==> src/rtl/snake_body_store_if.sv <==
// Game-FSM to body-store bundle: update request, indexed read and status.
interface snake_body_store_if #(
    parameter int SNAKE_LENGTH_BIT = 6
);
    logic                        sync_reset;
    logic                        move;
    logic                        grow;
    logic [6:0]                  new_head_x;
    logic [6:0]                  new_head_y;
    logic [SNAKE_LENGTH_BIT-1:0] body_count;
    logic [6:0]                  snake_body_x;
    logic [6:0]                  snake_body_y;
    logic [SNAKE_LENGTH_BIT-1:0] snake_length;
    logic                        busy;
    logic                        move_done;
    logic                        full;

    modport master (
        output sync_reset, move, grow,
        output new_head_x, new_head_y, body_count,
        input  snake_body_x, snake_body_y,
        input  snake_length, busy, move_done, full
    );

    modport slave (
        input  sync_reset, move, grow,
        input  new_head_x, new_head_y, body_count,
        output snake_body_x, snake_body_y,
        output snake_length, busy, move_done, full
    );
endinterface

==> src/rtl/snake_body_store.sv <==
// Snake segment list: registered indexed reads, one-segment-per-cycle shift
// on move/grow, head written last.
module snake_body_store #(
    parameter int SNAKE_LENGTH_BIT = 6,
    parameter int MAX_LENGTH       = 63,
    parameter int INIT_LENGTH      = 3,
    parameter int INIT_X           = 40,
    parameter int INIT_Y           = 30
) (
    input logic               clock_25,
    input logic               reset,
    snake_body_store_if.slave bus
);
    localparam int W     = SNAKE_LENGTH_BIT;
    localparam int DEPTH = 2 ** W;

    localparam logic [W-1:0] ONE      = W'(1);
    localparam logic [W-1:0] INIT_LEN = W'(INIT_LENGTH);
    localparam logic [W-1:0] MAX_LEN  = W'(MAX_LENGTH);

    typedef enum logic [1:0] {
        IDLE,
        SHIFT,
        INSERT
    } state_t;

    state_t       state_q;
    logic [6:0]   mem_x_q [DEPTH];
    logic [6:0]   mem_y_q [DEPTH];
    logic [W-1:0] idx_q;
    logic [W-1:0] new_len_q;
    logic [W-1:0] len_q;
    logic [6:0]   head_x_q;
    logic [6:0]   head_y_q;
    logic [6:0]   rd_x_q;
    logic [6:0]   rd_y_q;
    logic         busy_q;
    logic         done_q;
    logic         full_q;
    logic [W-1:0] new_len_d;

    // A grow at full length degrades to a plain move.
    always_comb begin
        new_len_d = len_q;
        if (bus.grow && (len_q < MAX_LEN)) begin
            new_len_d = len_q + ONE;
        end
    end

    always_ff @(posedge clock_25 or posedge reset) begin
        if (reset) begin
            for (int i = 0; i < DEPTH; i++) begin
                mem_x_q[i] <= (i < INIT_LENGTH) ? 7'(INIT_X - i) : 7'd0;
                mem_y_q[i] <= (i < INIT_LENGTH) ? 7'(INIT_Y) : 7'd0;
            end
            state_q   <= IDLE;
            idx_q     <= '0;
            new_len_q <= '0;
            len_q     <= INIT_LEN;
            head_x_q  <= '0;
            head_y_q  <= '0;
            rd_x_q    <= '0;
            rd_y_q    <= '0;
            busy_q    <= 1'b0;
            done_q    <= 1'b0;
            full_q    <= (INIT_LEN == MAX_LEN);
        end else if (bus.sync_reset) begin
            for (int i = 0; i < DEPTH; i++) begin
                mem_x_q[i] <= (i < INIT_LENGTH) ? 7'(INIT_X - i) : 7'd0;
                mem_y_q[i] <= (i < INIT_LENGTH) ? 7'(INIT_Y) : 7'd0;
            end
            state_q   <= IDLE;
            idx_q     <= '0;
            new_len_q <= '0;
            len_q     <= INIT_LEN;
            head_x_q  <= '0;
            head_y_q  <= '0;
            rd_x_q    <= '0;
            rd_y_q    <= '0;
            busy_q    <= 1'b0;
            done_q    <= 1'b0;
            full_q    <= (INIT_LEN == MAX_LEN);
        end else begin
            // Out-of-range indices read back as the off-grid sentinel.
            if (bus.body_count >= len_q) begin
                rd_x_q <= 7'h7F;
                rd_y_q <= 7'h7F;
            end else begin
                rd_x_q <= mem_x_q[bus.body_count];
                rd_y_q <= mem_y_q[bus.body_count];
            end

            unique case (state_q)
                IDLE: begin
                    done_q <= 1'b0;
                    if (bus.move) begin
                        head_x_q  <= bus.new_head_x;
                        head_y_q  <= bus.new_head_y;
                        new_len_q <= new_len_d;
                        idx_q     <= new_len_d - ONE;
                        busy_q    <= 1'b1;
                        state_q   <= SHIFT;
                    end
                end
                SHIFT: begin
                    mem_x_q[idx_q] <= mem_x_q[idx_q - ONE];
                    mem_y_q[idx_q] <= mem_y_q[idx_q - ONE];
                    idx_q          <= idx_q - ONE;
                    if (idx_q == ONE) begin
                        state_q <= INSERT;
                    end
                end
                INSERT: begin
                    mem_x_q[0] <= head_x_q;
                    mem_y_q[0] <= head_y_q;
                    len_q      <= new_len_q;
                    full_q     <= (new_len_q == MAX_LEN);
                    busy_q     <= 1'b0;
                    done_q     <= 1'b1;
                    state_q    <= IDLE;
                end
                default: begin
                    state_q <= IDLE;
                end
            endcase
        end
    end

    assign bus.snake_body_x = rd_x_q;
    assign bus.snake_body_y = rd_y_q;
    assign bus.snake_length = len_q;
    assign bus.busy         = busy_q;
    assign bus.move_done    = done_q;
    assign bus.full         = full_q;
endmodule

==> src/flat_wrapper.sv <==
// flat-port wrapper written by rule: the top's interface ports become plain ports
module snake_body_store_flat 
#(
    parameter int SNAKE_LENGTH_BIT = 6,
    parameter int MAX_LENGTH       = 63,
    parameter int INIT_LENGTH      = 3,
    parameter int INIT_X           = 40,
    parameter int INIT_Y           = 30
)
  (clock_25, reset, bus_sync_reset, bus_move, bus_grow, bus_new_head_x, bus_new_head_y, bus_body_count, bus_snake_body_x, bus_snake_body_y, bus_snake_length, bus_busy, bus_move_done, bus_full);
  snake_body_store_if #(.SNAKE_LENGTH_BIT(SNAKE_LENGTH_BIT)) bus_i ();
  input logic clock_25;
  input logic reset;
  input wire logic [$bits(bus_i.sync_reset)-1:0] bus_sync_reset;
  input wire logic [$bits(bus_i.move)-1:0] bus_move;
  input wire logic [$bits(bus_i.grow)-1:0] bus_grow;
  input wire logic [$bits(bus_i.new_head_x)-1:0] bus_new_head_x;
  input wire logic [$bits(bus_i.new_head_y)-1:0] bus_new_head_y;
  input wire logic [$bits(bus_i.body_count)-1:0] bus_body_count;
  output wire logic [$bits(bus_i.snake_body_x)-1:0] bus_snake_body_x;
  output wire logic [$bits(bus_i.snake_body_y)-1:0] bus_snake_body_y;
  output wire logic [$bits(bus_i.snake_length)-1:0] bus_snake_length;
  output wire logic [$bits(bus_i.busy)-1:0] bus_busy;
  output wire logic [$bits(bus_i.move_done)-1:0] bus_move_done;
  output wire logic [$bits(bus_i.full)-1:0] bus_full;
  assign bus_i.sync_reset = bus_sync_reset;
  assign bus_i.move = bus_move;
  assign bus_i.grow = bus_grow;
  assign bus_i.new_head_x = bus_new_head_x;
  assign bus_i.new_head_y = bus_new_head_y;
  assign bus_i.body_count = bus_body_count;
  assign bus_snake_body_x = bus_i.snake_body_x;
  assign bus_snake_body_y = bus_i.snake_body_y;
  assign bus_snake_length = bus_i.snake_length;
  assign bus_busy = bus_i.busy;
  assign bus_move_done = bus_i.move_done;
  assign bus_full = bus_i.full;
  snake_body_store #(.SNAKE_LENGTH_BIT(SNAKE_LENGTH_BIT), .MAX_LENGTH(MAX_LENGTH), .INIT_LENGTH(INIT_LENGTH), .INIT_X(INIT_X), .INIT_Y(INIT_Y)) u_core (.clock_25(clock_25), .reset(reset), .bus(bus_i));
endmodule
==> config.mk <==
export PLATFORM = asap7
export DESIGN_NAME = snake_body_store_flat
export DESIGN_NICKNAME = d
export VERILOG_FILES = /design/src/rtl/snake_body_store_if.sv /design/src/rtl/snake_body_store.sv /design/src/flat_wrapper.sv
export SDC_FILE = /design/constraint.sdc
export NUM_CORES = 2
export LEC_CHECK = 0
export BUFFER_PORTS_ARGS = -buffer_cell BUFx2_ASAP7_75t_R
export CAP_MARGIN = 20
export CORE_AREA = 1 1 45.4 45.6
export CORNER = TC
export DETAILED_ROUTE_END_ITERATION = 8
export DIE_AREA = 0 0 46.4 46.6
export SLEW_MARGIN = 10
export SYNTH_ARGS = -nofsm -noshare
export SYNTH_HDL_FRONTEND = slang
export SYNTH_SLANG_ARGS = --single-unit
==> constraint.sdc <==
# times in ps, capacitances in fF
create_clock -name clock_25 -period 8470 [get_ports clock_25]
set_clock_uncertainty 20 [all_clocks]
set_input_delay 847 -clock clock_25 [delete_from_list [all_inputs] [get_ports clock_25]]
set_output_delay 847 -clock clock_25 [all_outputs]
set_load 3 [all_outputs]
==> asap7_excerpts/config.mk <==
# From asap7/config.mk (excerpt)
# The design's config.mk overrides what is set with ?=.
export DONT_USE_CELLS          = *x1p*_ASAP7* *xp*_ASAP7*
export DONT_USE_CELLS          += SDF* ICG*
export IO_PLACER_H             ?= M4
export IO_PLACER_V             ?= M5
export PLACE_DENSITY ?= 0.60
export MIN_ROUTING_LAYER       ?= M2
export MIN_CLK_ROUTING_LAYER   ?= M4
export MAX_ROUTING_LAYER       ?= M7
==> asap7_excerpts/tech.lef <==
# From asap7/lef/asap7_tech_1x_201209.lef (excerpt)
LAYER M2
  TYPE ROUTING ;
  DIRECTION HORIZONTAL ;
  WIDTH 0.018 ;
  PITCH 0.045 0.036 ;
END M2
LAYER M3
  TYPE ROUTING ;
  DIRECTION VERTICAL ;
  PITCH 0.036 ;
  WIDTH 0.018 ;
END M3
LAYER M4
  TYPE ROUTING ;
  DIRECTION HORIZONTAL ;
  PITCH 0.048 ;
  WIDTH 0.024 ;
END M4
LAYER M5
  TYPE ROUTING ;
  DIRECTION VERTICAL ;
  PITCH 0.048 ;
  WIDTH 0.024 ;
END M5
LAYER M6
  TYPE ROUTING ;
  DIRECTION HORIZONTAL ;
  PITCH 0.064 ;
  WIDTH 0.032 ;
END M6
LAYER M7
  TYPE ROUTING ;
  DIRECTION VERTICAL ;
  PITCH 0.064 ;
  WIDTH 0.032 ;
  TYPE ROUTING ;
  DIRECTION VERTICAL ;
END M7
# From asap7/lef/asap7sc7p5t_28_R_1x_220121a.lef (excerpt)
SITE asap7sc7p5t
  CLASS CORE ;
  SIZE 0.054 BY 0.270 ;
END asap7sc7p5t
==> asap7_excerpts/setRC.tcl <==
# From asap7/setRC.tcl (excerpt)
# kohm/um and fF/um, for estimates until the routed wires are extracted.
set_layer_rc -layer M2 -resistance 4.62311E-02 -capacitance 1.84542E-01
set_layer_rc -layer M3 -resistance 3.63251E-02 -capacitance 1.53955E-01
set_layer_rc -layer M4 -resistance 2.03083E-02 -capacitance 1.89434E-01
set_layer_rc -layer M5 -resistance 1.93005E-02 -capacitance 1.71593E-01
set_layer_rc -layer M6 -resistance 1.18619E-02 -capacitance 1.76146E-01
set_layer_rc -layer M7 -resistance 1.25311E-02 -capacitance 1.47030E-01
set_wire_rc -signal -resistance 3.23151E-02 -capacitance 1.73323E-01
set_wire_rc -clock -resistance 5.13971E-02 -capacitance 1.44549E-01
==> asap7_excerpts/cells.lib <==
/* Parts of the Liberty data used for synthesis and timing (excerpt, values as in the source). It
   holds, for a selection of cell families, the type with the most total area after synthesis. It
   also covers part of the worst setup path after synthesis. Some of that path's arcs have their
   delay table, in full. Where several tables fit an arc's edges, the slowest sets its delay; tables
   that set no delay on this path are left out. All files have the units and conditions of the
   first. Everything else is left out. */
/* asap7/lib/NLDM/asap7sc7p5t_AO_RVT_TT_nldm_211120.lib.gz */
library (asap7sc7p5t_AO_RVT_TT_nldm_211120) {
  delay_model : table_lookup;
  capacitive_load_unit (1,ff);
  leakage_power_unit : "1pW";
  time_unit : "1ps";
  voltage_unit : "1V";
  input_threshold_pct_fall : 50;
  input_threshold_pct_rise : 50;
  nom_temperature : 25;
  nom_voltage : 0.7;
  output_threshold_pct_fall : 50;
  output_threshold_pct_rise : 50;
  slew_lower_threshold_pct_fall : 10;
  slew_lower_threshold_pct_rise : 10;
  slew_upper_threshold_pct_fall : 90;
  slew_upper_threshold_pct_rise : 90;
  operating_conditions (PVT_0P7V_25C) {
    process : 1;
    temperature : 25;
    voltage : 0.7;
  }
  lu_table_template (delay_template_7x7_x1) {
    variable_1 : input_net_transition;
    variable_2 : total_output_net_capacitance;
  }
  cell (AO21x1_ASAP7_75t_R) {
    area : 0.08748;
    pin (Y) {
      direction : output;
      function : "(A1 * A2) + (B)";
      timing () {
        related_pin : "B";
        timing_sense : positive_unate;
        timing_type : combinational;
        when : "(!A1 * A2)";
        cell_fall (delay_template_7x7_x1) {
          index_1 ("5, 10, 20, 40, 80, 160, 320");
          index_2 ("0.72, 1.44, 2.88, 5.76, 11.52, 23.04, 46.08");
          values ( \
            "20.81, 23.8612, 29.1279, 38.7999, 57.5879, 94.9455, 169.559", \
            "22.0584, 25.1099, 30.3734, 40.0511, 58.8442, 96.2096, 170.819", \
            "24.6174, 27.6486, 32.9208, 42.6057, 61.4042, 98.7667, 173.379", \
            "28.9417, 32.0751, 37.433, 47.1668, 65.987, 103.329, 177.942", \
            "35.149, 38.4277, 43.9538, 53.8348, 72.8262, 110.203, 184.794", \
            "44.1108, 47.6239, 53.3742, 63.4855, 82.4563, 120.003, 194.66", \
            "57.3373, 61.3034, 67.5283, 77.9373, 96.9572, 134.506, 209.271" \
          );
        }
      }
    }
    pin (A1) {
      direction : input;
      capacitance : 0.556025;
      rise_capacitance : 0.556025;
      fall_capacitance : 0.547479;
    }
    pin (A2) {
      direction : input;
      capacitance : 0.57002;
      rise_capacitance : 0.57002;
      fall_capacitance : 0.56961;
    }
    pin (B) {
      direction : input;
      capacitance : 0.570737;
      rise_capacitance : 0.56451;
      fall_capacitance : 0.570737;
    }
  }
}
/* asap7/lib/NLDM/asap7sc7p5t_INVBUF_RVT_TT_nldm_220122.lib.gz */
library (asap7sc7p5t_INVBUF_RVT_TT_nldm_211120) {
  lu_table_template (delay_template_7x7_x1) {
    variable_1 : input_net_transition;
    variable_2 : total_output_net_capacitance;
  }
  cell (BUFx2_ASAP7_75t_R) {
    area : 0.0729;
    pin (Y) {
      direction : output;
      function : "A";
      timing () {
        related_pin : "A";
        timing_sense : positive_unate;
        timing_type : combinational;
        cell_rise (delay_template_7x7_x1) {
          index_1 ("5, 10, 20, 40, 80, 160, 320");
          index_2 ("1.44, 2.88, 5.76, 11.52, 23.04, 46.08, 92.16");
          values ( \
            "17.1391, 20.4947, 26.5415, 38.1179, 60.9729, 106.576, 197.685", \
            "18.9382, 22.2233, 28.3809, 39.8884, 62.7182, 108.327, 199.436", \
            "22.2077, 25.515, 31.5351, 43.0399, 65.9169, 111.526, 202.637", \
            "27.6291, 31.04, 37.1229, 48.6769, 71.4952, 117.088, 208.215", \
            "34.9755, 38.488, 44.615, 56.2311, 79.1033, 124.755, 215.846", \
            "44.65, 48.4698, 54.6971, 66.3408, 89.2373, 135.164, 226.117", \
            "56.8816, 61.3067, 67.9985, 79.7046, 102.412, 148.057, 239.265" \
          );
        }
      }
    }
    pin (A) {
      direction : input;
      capacitance : 0.534279;
      rise_capacitance : 0.534279;
      fall_capacitance : 0.53423;
    }
  }
}
/* asap7/lib/NLDM/asap7sc7p5t_OA_RVT_TT_nldm_211120.lib.gz */
library (asap7sc7p5t_OA_RVT_TT_nldm_211120) {
  cell (OAI22x1_ASAP7_75t_R) {
    area : 0.1458;
    leakage_power () {
      value : 175.944;
    }
    pin (Y) {
      direction : output;
      function : "(!A1 * !A2) + (!B1 * !B2)";
    }
    pin (A1) {
      direction : input;
      capacitance : 1.07027;
      rise_capacitance : 1.05422;
      fall_capacitance : 1.07027;
    }
    pin (A2) {
      direction : input;
      capacitance : 1.2082;
      rise_capacitance : 1.2082;
      fall_capacitance : 1.20629;
    }
    pin (B1) {
      direction : input;
      capacitance : 0.978748;
      rise_capacitance : 0.977069;
      fall_capacitance : 0.978748;
    }
    pin (B2) {
      direction : input;
      capacitance : 1.12179;
      rise_capacitance : 1.12179;
      fall_capacitance : 1.1063;
    }
  }
}
/* asap7/lib/NLDM/asap7sc7p5t_SEQ_RVT_TT_nldm_220123.lib */
library (asap7sc7p5t_SEQ_RVT_TT_nldm_220123) {
  cell (DFFASRHQNx1_ASAP7_75t_R) {
    area : 0.37908;
    leakage_power () {
      value : 288.555;
    }
    pin (QN) {
      direction : output;
      function : "IQN";
    }
    pin (CLK) {
      direction : input;
      capacitance : 0.462899;
      rise_capacitance : 0.462899;
      fall_capacitance : 0.461096;
    }
    pin (D) {
      direction : input;
      capacitance : 0.561679;
      rise_capacitance : 0.561679;
      fall_capacitance : 0.558755;
    }
    pin (RESETN) {
      direction : input;
      capacitance : 0.73979;
      rise_capacitance : 0.73979;
      fall_capacitance : 0.737324;
    }
    pin (SETN) {
      direction : input;
      capacitance : 1.07945;
      rise_capacitance : 1.07724;
      fall_capacitance : 1.07945;
    }
    ff (IQN,IQNN) {
      clear : "!SETN";
      clocked_on : "CLK";
      next_state : "!D";
      preset : "!RESETN";
    }
  }
}
/* asap7/lib/NLDM/asap7sc7p5t_SIMPLE_RVT_TT_nldm_211120.lib.gz */
library (asap7sc7p5t_SIMPLE_RVT_TT_nldm_211120) {
  lu_table_template (delay_template_7x7_x1) {
    variable_1 : input_net_transition;
    variable_2 : total_output_net_capacitance;
  }
  cell (AND3x1_ASAP7_75t_R) {
    area : 0.08748;
    pin (Y) {
      direction : output;
      function : "(A * B * C)";
      timing () {
        related_pin : "B";
        timing_sense : positive_unate;
        timing_type : combinational;
        cell_fall (delay_template_7x7_x1) {
          index_1 ("5, 10, 20, 40, 80, 160, 320");
          index_2 ("0.72, 1.44, 2.88, 5.76, 11.52, 23.04, 46.08");
          values ( \
            "14.5214, 17.1845, 22.0656, 31.499, 50.2182, 87.5521, 162.173", \
            "16.3601, 19.0343, 23.9222, 33.3599, 52.0742, 89.4104, 164.031", \
            "19.7583, 22.4385, 27.3335, 36.799, 55.5242, 92.8715, 167.486", \
            "24.8667, 27.6454, 32.6509, 42.161, 60.903, 98.2612, 172.872", \
            "31.8246, 34.7575, 39.8673, 49.4251, 68.2475, 105.633, 180.242", \
            "41.0039, 44.2734, 49.5903, 59.1919, 78.0458, 115.436, 190.123", \
            "53.179, 56.8929, 62.663, 72.5318, 91.3252, 128.557, 203.362" \
          );
        }
      }
    }
    pin (A) {
      direction : input;
      capacitance : 0.589755;
      rise_capacitance : 0.589102;
      fall_capacitance : 0.589755;
    }
    pin (B) {
      direction : input;
      capacitance : 0.553015;
      rise_capacitance : 0.553015;
      fall_capacitance : 0.541101;
    }
    pin (C) {
      direction : input;
      capacitance : 0.55229;
      rise_capacitance : 0.55229;
      fall_capacitance : 0.539277;
    }
  }
  cell (NAND2x1_ASAP7_75t_R) {
    area : 0.08748;
    leakage_power () {
      value : 91.2355;
    }
    pin (Y) {
      direction : output;
      function : "(!A) + (!B)";
    }
    pin (A) {
      direction : input;
      capacitance : 0.990183;
      rise_capacitance : 0.990183;
      fall_capacitance : 0.953971;
    }
    pin (B) {
      direction : input;
      capacitance : 0.990331;
      rise_capacitance : 0.988843;
      fall_capacitance : 0.990331;
    }
  }
  cell (OR3x1_ASAP7_75t_R) {
    area : 0.08748;
    leakage_power () {
      value : 98.7865;
    }
    pin (Y) {
      direction : output;
      function : "(A) + (B) + (C)";
    }
    pin (A) {
      direction : input;
      capacitance : 0.591509;
      rise_capacitance : 0.591509;
      fall_capacitance : 0.589412;
    }
    pin (B) {
      direction : input;
      capacitance : 0.553062;
      rise_capacitance : 0.541743;
      fall_capacitance : 0.553062;
    }
    pin (C) {
      direction : input;
      capacitance : 0.553348;
      rise_capacitance : 0.540973;
      fall_capacitance : 0.553348;
    }
  }
}
Word-level counts from Yosys, hierarchy flattened
Cells that the tools add are included.
{ "totals": {"reg_bits": 947, "input_bits": 25, "output_inout_bits": 23, "word_cells": 223} }
{ "classes": {"add_sub_neg": 3, "n_lt_le_gt_ge": 6, "n_eq_ne": 6, "muxes": 52, "bitwise_logic": 3, "reduce_logical": 14} }
{ "ops": {"columns": ["cell", "n"], "rows": [
  ["bitwise mux 448 bit", 2],
  ["two-way mux 448 bit", 2],
  ["two-way mux 441 bit", 2],
  ["binary-select mux 7 bit (select 6 bit)", 4],
  ["two-way mux 7 bit", 19],
  ["two-way mux 6 bit", 8],
  ["demux 7 bit (select 6 bit)", 1],
  ["one-hot mux 7 bit (2 select lines)", 2],
  [">= comparator 7 bit (second input constant)", 3],
  ["NOT 6 -> 7 bit", 3],
  ["one-hot mux 6 bit (2 select lines)", 1],
  ["subtractor 6 x 1 -> 6 bit (second input constant)", 2],
  ["nonzero test 3 bit", 3],
  ["AND reduction 2 bit", 4],
  ["nonzero test 2 bit", 4],
  ["< comparator 7 x 1 -> 1 bit (second input constant)", 1],
  ["adder 6 x 1 -> 6 bit (second input constant)", 1],
  ["== test 6 x 1 -> 1 bit (second input constant)", 1],
  ["== test 6 bit (second input constant)", 1],
  [">= comparator 6 bit", 1],
  ["< comparator 6 bit (second input constant)", 1],
  ["two-way mux 2 bit", 3],
  ["two-way mux 1 bit", 5],
  ["one-hot mux 1 bit (2 select lines)", 2],
  ["7 further kinds", 8]
]} }

Longest topological paths before layout
{ "depth": {"word_depth": 8, "depth_mapped": 13, "depth_no_buf": 7} }

Least setup slack after synthesis
Ideal clock, no wire load.
{ "synth_timing": {"path_kind": "input-to-reg", "start": "input bus_body_count[0]", "end": "register u_core.rd_x_q[4], in the netlist u_core.bus.snake_body_x[4]", "setup_time_ps": 8.7, "arrival_ps": 1136.6, "required_time_ps": 8441.3, "path_slack_ps": 7304.7, "path_stages": 11, "path_buffers": 4, "cell_sequence": "BUFx2 -> BUFx2 -> BUFx2 -> BUFx2 -> NAND2x1 -> OA211x2 -> AO21x1 -> OA211x2 -> OR3x1 -> AND3x1 -> OR3x1"} }
{ "synth_via": {"elab_chain_cells": 6} }
{ "synth_rtl": {"columns": ["element", "line_no", "rtl"], "rows": [
  ["from (decl)", "flat_wrapper.sv:19", "input wire logic [$bits(bus_i.body_count)-1:0] bus_body_count;"],
  ["NOT 6 -> 7 bit (implied by the code)", "snake_body_store.sv:89", "rd_x_q <= mem_x_q[bus.body_count];"],
  ["binary-select mux 7 bit (select 6 bit)", "snake_body_store.sv:89", null],
  ["two-way mux 7 bit (implied by the code) (2 in a row)", "snake_body_store.sv:89", null],
  ["two-way mux 7 bit *", "snake_body_store.sv:85", "if (bus.body_count >= len_q) begin"],
  ["two-way mux 7 bit *", "snake_body_store.sv:67", "end else if (bus.sync_reset) begin"],
  ["to (signal assigned)", "snake_body_store.sv:89", null],
  ["to (decl)", "snake_body_store.sv:35", "logic [6:0] rd_x_q;"]
]} }
Every way passes the cells marked *; elsewhere a longest branch is shown, timed or not. The select of a mux whose other input is x is not followed.
A chain may end at the register's enable or synchronous reset.

Final worst setup path
{ "layout_timing": {"start": "input bus_body_count[0]", "end": "register u_core.rd_y_q[4], in the netlist u_core.bus.snake_body_y[4]"} }
{ "layout_via": {"elab_chain_cells": 6} }
{ "layout_rtl": {"columns": ["element", "line_no", "rtl"], "rows": [
  ["NOT 6 -> 7 bit (implied by the code)", "snake_body_store.sv:90", "rd_y_q <= mem_y_q[bus.body_count];"],
  ["binary-select mux 7 bit (select 6 bit)", "snake_body_store.sv:90", null],
  ["two-way mux 7 bit (implied by the code) (2 in a row)", "snake_body_store.sv:90", null],
  ["two-way mux 7 bit *", "snake_body_store.sv:85", null],
  ["two-way mux 7 bit *", "snake_body_store.sv:67", null],
  ["to (signal assigned)", "snake_body_store.sv:90", null],
  ["to (decl)", "snake_body_store.sv:36", "logic [6:0] rd_y_q;"]
]} }
Marked as above.

The excerpt's cells in the synthesized netlist
{ "synth_cell_usage": {"columns": ["cell_type", "n", "total_area_um2"], "rows": [
  ["DFFASRHQNx1", 947, 358.989],
  ["OAI22x1", 812, 118.390],
  ["NAND2x1", 890, 77.857],
  ["OR3x1", 559, 48.901],
  ["BUFx2", 599, 43.667],
  ["AO21x1", 254, 22.220],
  ["AND3x1", 158, 13.822],
  ["other types (38)", 2155, 196.772],
  ["total", 6374, 880.617]
]} }

Slew, load and delay along the worst setup path after synthesis
Ideal clock, no wire load.
{ "synth_launch": {"path_kind": "input-to-reg", "port_arrival_ps": 847.0} }
{ "synth_arcs": {"columns": ["cell_type", "arc", "edge_in_out", "input_transition_ps", "load_fF", "arc_delay_ps", "out_arrival_ps"], "rows": [
  ["BUFx2", "A->Y", "rise->rise", 0.0, 1.59, 15.7, 862.7],
  ["BUFx2", "A->Y", "rise->rise", 11.3, 5.34, 27.9, 890.6],
  ["BUFx2", "A->Y", "rise->rise", 27.1, 5.34, 32.7, 923.3],
  ["BUFx2", "A->Y", "rise->rise", 27.4, 9.89, 41.9, 965.1],
  ["NAND2x1", "B->Y", "rise->fall", 46.8, 0.39, 11.5, 976.6],
  ["OA211x2", "B->Y", "fall->fall", 13.5, 0.57, 35.6, 1012.2],
  ["AO21x1", "B->Y", "fall->fall", 12.6, 0.52, 21.9, 1034.0],
  ["OA211x2", "A2->Y", "fall->fall", 8.7, 0.55, 30.1, 1064.1],
  ["OR3x1", "C->Y", "fall->fall", 12.5, 0.54, 28.7, 1092.8],
  ["AND3x1", "B->Y", "fall->fall", 10.9, 0.55, 16.1, 1108.9],
  ["OR3x1", "C->Y", "fall->fall", 7.5, 0.56, 27.7, 1136.6]
]} }
{ "synth_capture": {"arrival_ps": 1136.6, "required_time_ps": 8441.3, "path_slack_ps": 7304.7} }

==> run summary <==
The run finished with clean final reports. The achievable frequency is a little under 700 MHz. Measured against its own limit, the worst slew margin works out to 0.0248. The type of the setup path with the least slack is in2reg. The flip-flop and latch count after synthesis is 947. The final-layout setup total negative slack is 0 ps. The clock passes through at most 3 buffers.

The placement-stage cell area came out at around 900 um2. The average cell area after synthesis is 0.138 um2. The via count of the first global-routing pass is 56,000.

Setup repair after global routing left no endpoint under its margin. For this run, the leading register cell type out of synthesis is DFFASRHQNx1_ASAP7_75t_R. The worst-skew pair later-pin latency came out at about 100 ps.

For the pin with the worst max-slew slack, the measured transition is approximately 310 ps. The number of max-cap violations is 0. In the finished design, the share of the clock period the worst path needs comes to 0.175.

The ratio of routed vias to standard cells came out at around 9.5. The overall global routing resource usage came out at 0.151. For this design, the sink count on the clock tree is 947. The total count of max-transition violations in the final report came to 0. Entering global routing, the biggest net connects roughly 200 pins.

The area of the core region came out at 1960 um2. IR analysis of the VDD net gives a maximum drop of between 700 and 800 uV. The HPWL after detailed placement is 17.1 mm. Sorting the synthesized cells by area gives the leading types as DFFASRHQNx1_ASAP7_75t_R, OAI22x1_ASAP7_75t_R, OA211x2_ASAP7_75t_R. The number of buffer cells added on primary ports is 47. The congestion estimate from routability-driven global placement came to ~0.6. Synthesis produced a netlist whose cell count is 6,374. The die is 46.4 um wide. The power density over cell area is 509 nW/um2.

The proportion of synthesized chip area in sequential cells is 0.408. Counting tap cells, the placed design contains a total of ~7,100 instances. The total setup buffers inserted after CTS came out at 0. The total of endpoints with negative setup slack in the final report is 0. The share of synthesized registers carrying an async set or reset came out at 1.00. The via total after detailed routing came out at just under 70,000. The area of all placed cells without fillers is slightly above 900 um2. The number of DRC markers in iteration 0 came out at 2,278. The number of nets with antenna violations after detailed routing is 0. The layout-stage area growth over the synthesis result is 3.84%. The routed design has 28.3 mm of wire. After the last flow step, the layout net total stands at 6,779.

For this run, the number of Yosys warnings is 1. The area fraction of the dominant cell type after synthesis came out at 0.408. The H-tree was split into 2 levels. The path class of the tightest hold or removal check is reg2reg. The final routed DRC violation total is 0. The largest fanout of any net on the critical path is 80.

The initial standard-cell utilization of the core is 0.449. The number of library cell types mapped by synthesis is 45. The final number of hold-violating endpoints is 0. TritonCTS built the clock tree. STA classifies the critical path startpoint as an input port. The first-pass GRT wire length is 39.1 mm. The TritonCTS buffer count is 55. The antenna diode count is 0.

In this run, post-CTS hold repair placed 0 buffers. The cell sitting at the root of the clock tree is a BUFx16f_ASAP7_75t_R. The cell row count came out at 164.

The clock transition at the register clock pins on the worst setup and hold paths after CTS is 16 ps. The library cells used most frequently in the layout, excluding fill and tap cells, are DFFASRHQNx1_ASAP7_75t_R, TIEHIx1_ASAP7_75t_R, NAND2x1_ASAP7_75t_R. The cell area that synthesis handed to floorplanning was about 900 um2. The fraction of the core area covered by cells at the end of the flow is 0.466. In this run the static leakage power is 0.613 uW. The number of top-level design ports came out at 48. The worst path in the final design needs a cycle of roughly 1500 ps, including I/O delays and setup. STA puts the critical path data required time at 8536 ps. The count of cells resized by post-cts repair is 0. The number of inserted filler cells in the final layout is 9,973.

The leading area contributor after synthesis is DFFASRHQNx1_ASAP7_75t_R. The area of the die came out at 2160 um2. The fraction of layout cells with a size suffix above 1 came out at 0.182. The total grt overflow came out at 0. The finished layout holds 7,207 standard cells, fillers aside.

Data on the critical path arrives at its endpoint at about 1500 ps. The routed wire length per instance came out at 3.92 um. The number of detailed-routing iterations run before antenna repair came out at 5. The die height came out at 46.6 um.

The worst setup path is captured at a register.
## path summary, 6_finish.rpt
kind	from	end	slack, ps	depth (start not counted)
hold reg to reg	u_core.mem_y_q[207]	u_core.mem_y_q[207]	37	1
hold / removal	u_core.mem_y_q[207]	u_core.mem_y_q[207]	37	1
max in group asynchronous	reset	u_core.mem_y_q[237]	7247	6
min in group asynchronous	reset	u_core.mem_x_q[223]	747	2
setup / recovery	bus_body_count[0]	u_core.bus.snake_body_y[4]	6990	11
setup reg to reg	u_core.idx_q[1]	u_core.mem_y_q[272]	7389	12
## flip-flops by register name, indices dropped and copies added (netlist names), 7 cells and up
register and count:
u_core.head_y_q 7, u_core.mem_y_q 448, u_core.bus.snake_body_y 7, u_core.head_x_q 7
u_core.mem_x_q 448, u_core.bus.snake_body_x 7
## critical path, stage by stage
cell and delay, ps:
BUFx8_ASAP7_75t_R 30, BUFx3_ASAP7_75t_R 113, BUFx3_ASAP7_75t_R 93, BUFx3_ASAP7_75t_R 100
NAND2x1_ASAP7_75t_R 18, OA211x2_ASAP7_75t_R 43, OR3x1_ASAP7_75t_R 31, AND3x1_ASAP7_75t_R 22
OR3x1_ASAP7_75t_R 30, AND4x1_ASAP7_75t_R 24, OR3x1_ASAP7_75t_R 31
## per-layer routing
layer  up-vias  GRT usage  routed length [um]
M7           -    0.00133                  29
M6           4  0.0000285                  25
M5          18     0.0312                 876
M4         479     0.0403                3760
M3        5992      0.319               14300
M2       39900      0.346                9300
M1       22100          -                   -
## cells in the mapped netlist (2+ instances only)
master                   instances
OA21x2_ASAP7_75t_R              25
AND3x1_ASAP7_75t_R             158
NOR2x2_ASAP7_75t_R              10
AND5x1_ASAP7_75t_R              19
OAI22x1_ASAP7_75t_R            812
OAI21x1_ASAP7_75t_R             15
DFFASRHQNx1_ASAP7_75t_R        947
OA22x2_ASAP7_75t_R               6
XNOR2x1_ASAP7_75t_R              4
OA211x2_ASAP7_75t_R            883
BUFx12f_ASAP7_75t_R             26
AND2x2_ASAP7_75t_R              15
OR3x1_ASAP7_75t_R              559
AND4x1_ASAP7_75t_R              18
AOI22x1_ASAP7_75t_R             19
AOI21x1_ASAP7_75t_R              5
NOR2x1_ASAP7_75t_R              80
BUFx2_ASAP7_75t_R              599
BUFx6f_ASAP7_75t_R              61
AO22x1_ASAP7_75t_R              19
XNOR2x2_ASAP7_75t_R              7
BUFx3_ASAP7_75t_R               49
MAJx2_ASAP7_75t_R                3
AO21x1_ASAP7_75t_R             254
AO32x1_ASAP7_75t_R              13
OR4x1_ASAP7_75t_R               10
NAND2x1_ASAP7_75t_R            890
INVx1_ASAP7_75t_R              780
OR2x2_ASAP7_75t_R               37
AOI211x1_ASAP7_75t_R             4
BUFx4f_ASAP7_75t_R              26
INVx2_ASAP7_75t_R                2
AO221x1_ASAP7_75t_R              6
AND5x2_ASAP7_75t_R               2
## stage by stage
stage,setup WS (ps),hold slack (ps),total power (uW)
3_5_place_dp,6995,37.0,335
6_report,6990,36.7,466
5_1_grt,7007,37.6,474
2_1_floorplan,3980,34.8,320
4_1_cts,7101,36.9,456
3_3_place_gp,6999,37.0,335
## power by group
| group | internal, uW | switching [uW] | total (uW) |
|---|---|---|---|
| combinational | 66.5 | 196 | 263 |
| clock | 72.9 | 50.1 | 123 |
| sequential | 77.1 | 2.89 | 80.1 |
## final cells by class
| type | count | area [um2] | share of cell area |
|---|---|---|---|
| multi-input combinational | 3881 | 420 | 0.460 |
| sequential | 947 | 359 | 0.393 |
| tie | 947 | 41.4 | 0.0453 |
| inverter | 783 | 34.5 | 0.0377 |
| clock buffer | 86 | 27.8 | 0.0304 |
| timing repair buffer | 139 | 17.9 | 0.0196 |
| tap | 411 | 12.0 | 0.0131 |
| clock inverter | 13 | 1.36 | 0.00148 |
## cells by family after synthesis
family	count (synthesis)	synth area share
XOR/XNOR	12	0.00225
buffers and inverters	1545	0.115
other	1	0.0000497
adder cells (fa/ha/maj)	3	0.000447
AND/OR/NAND/NOR	1802	0.181
flip-flops	947	0.408
AO/OA/AOI/OAI	2064	0.293
No activity file was read; power rests on OpenSTA's default activity.
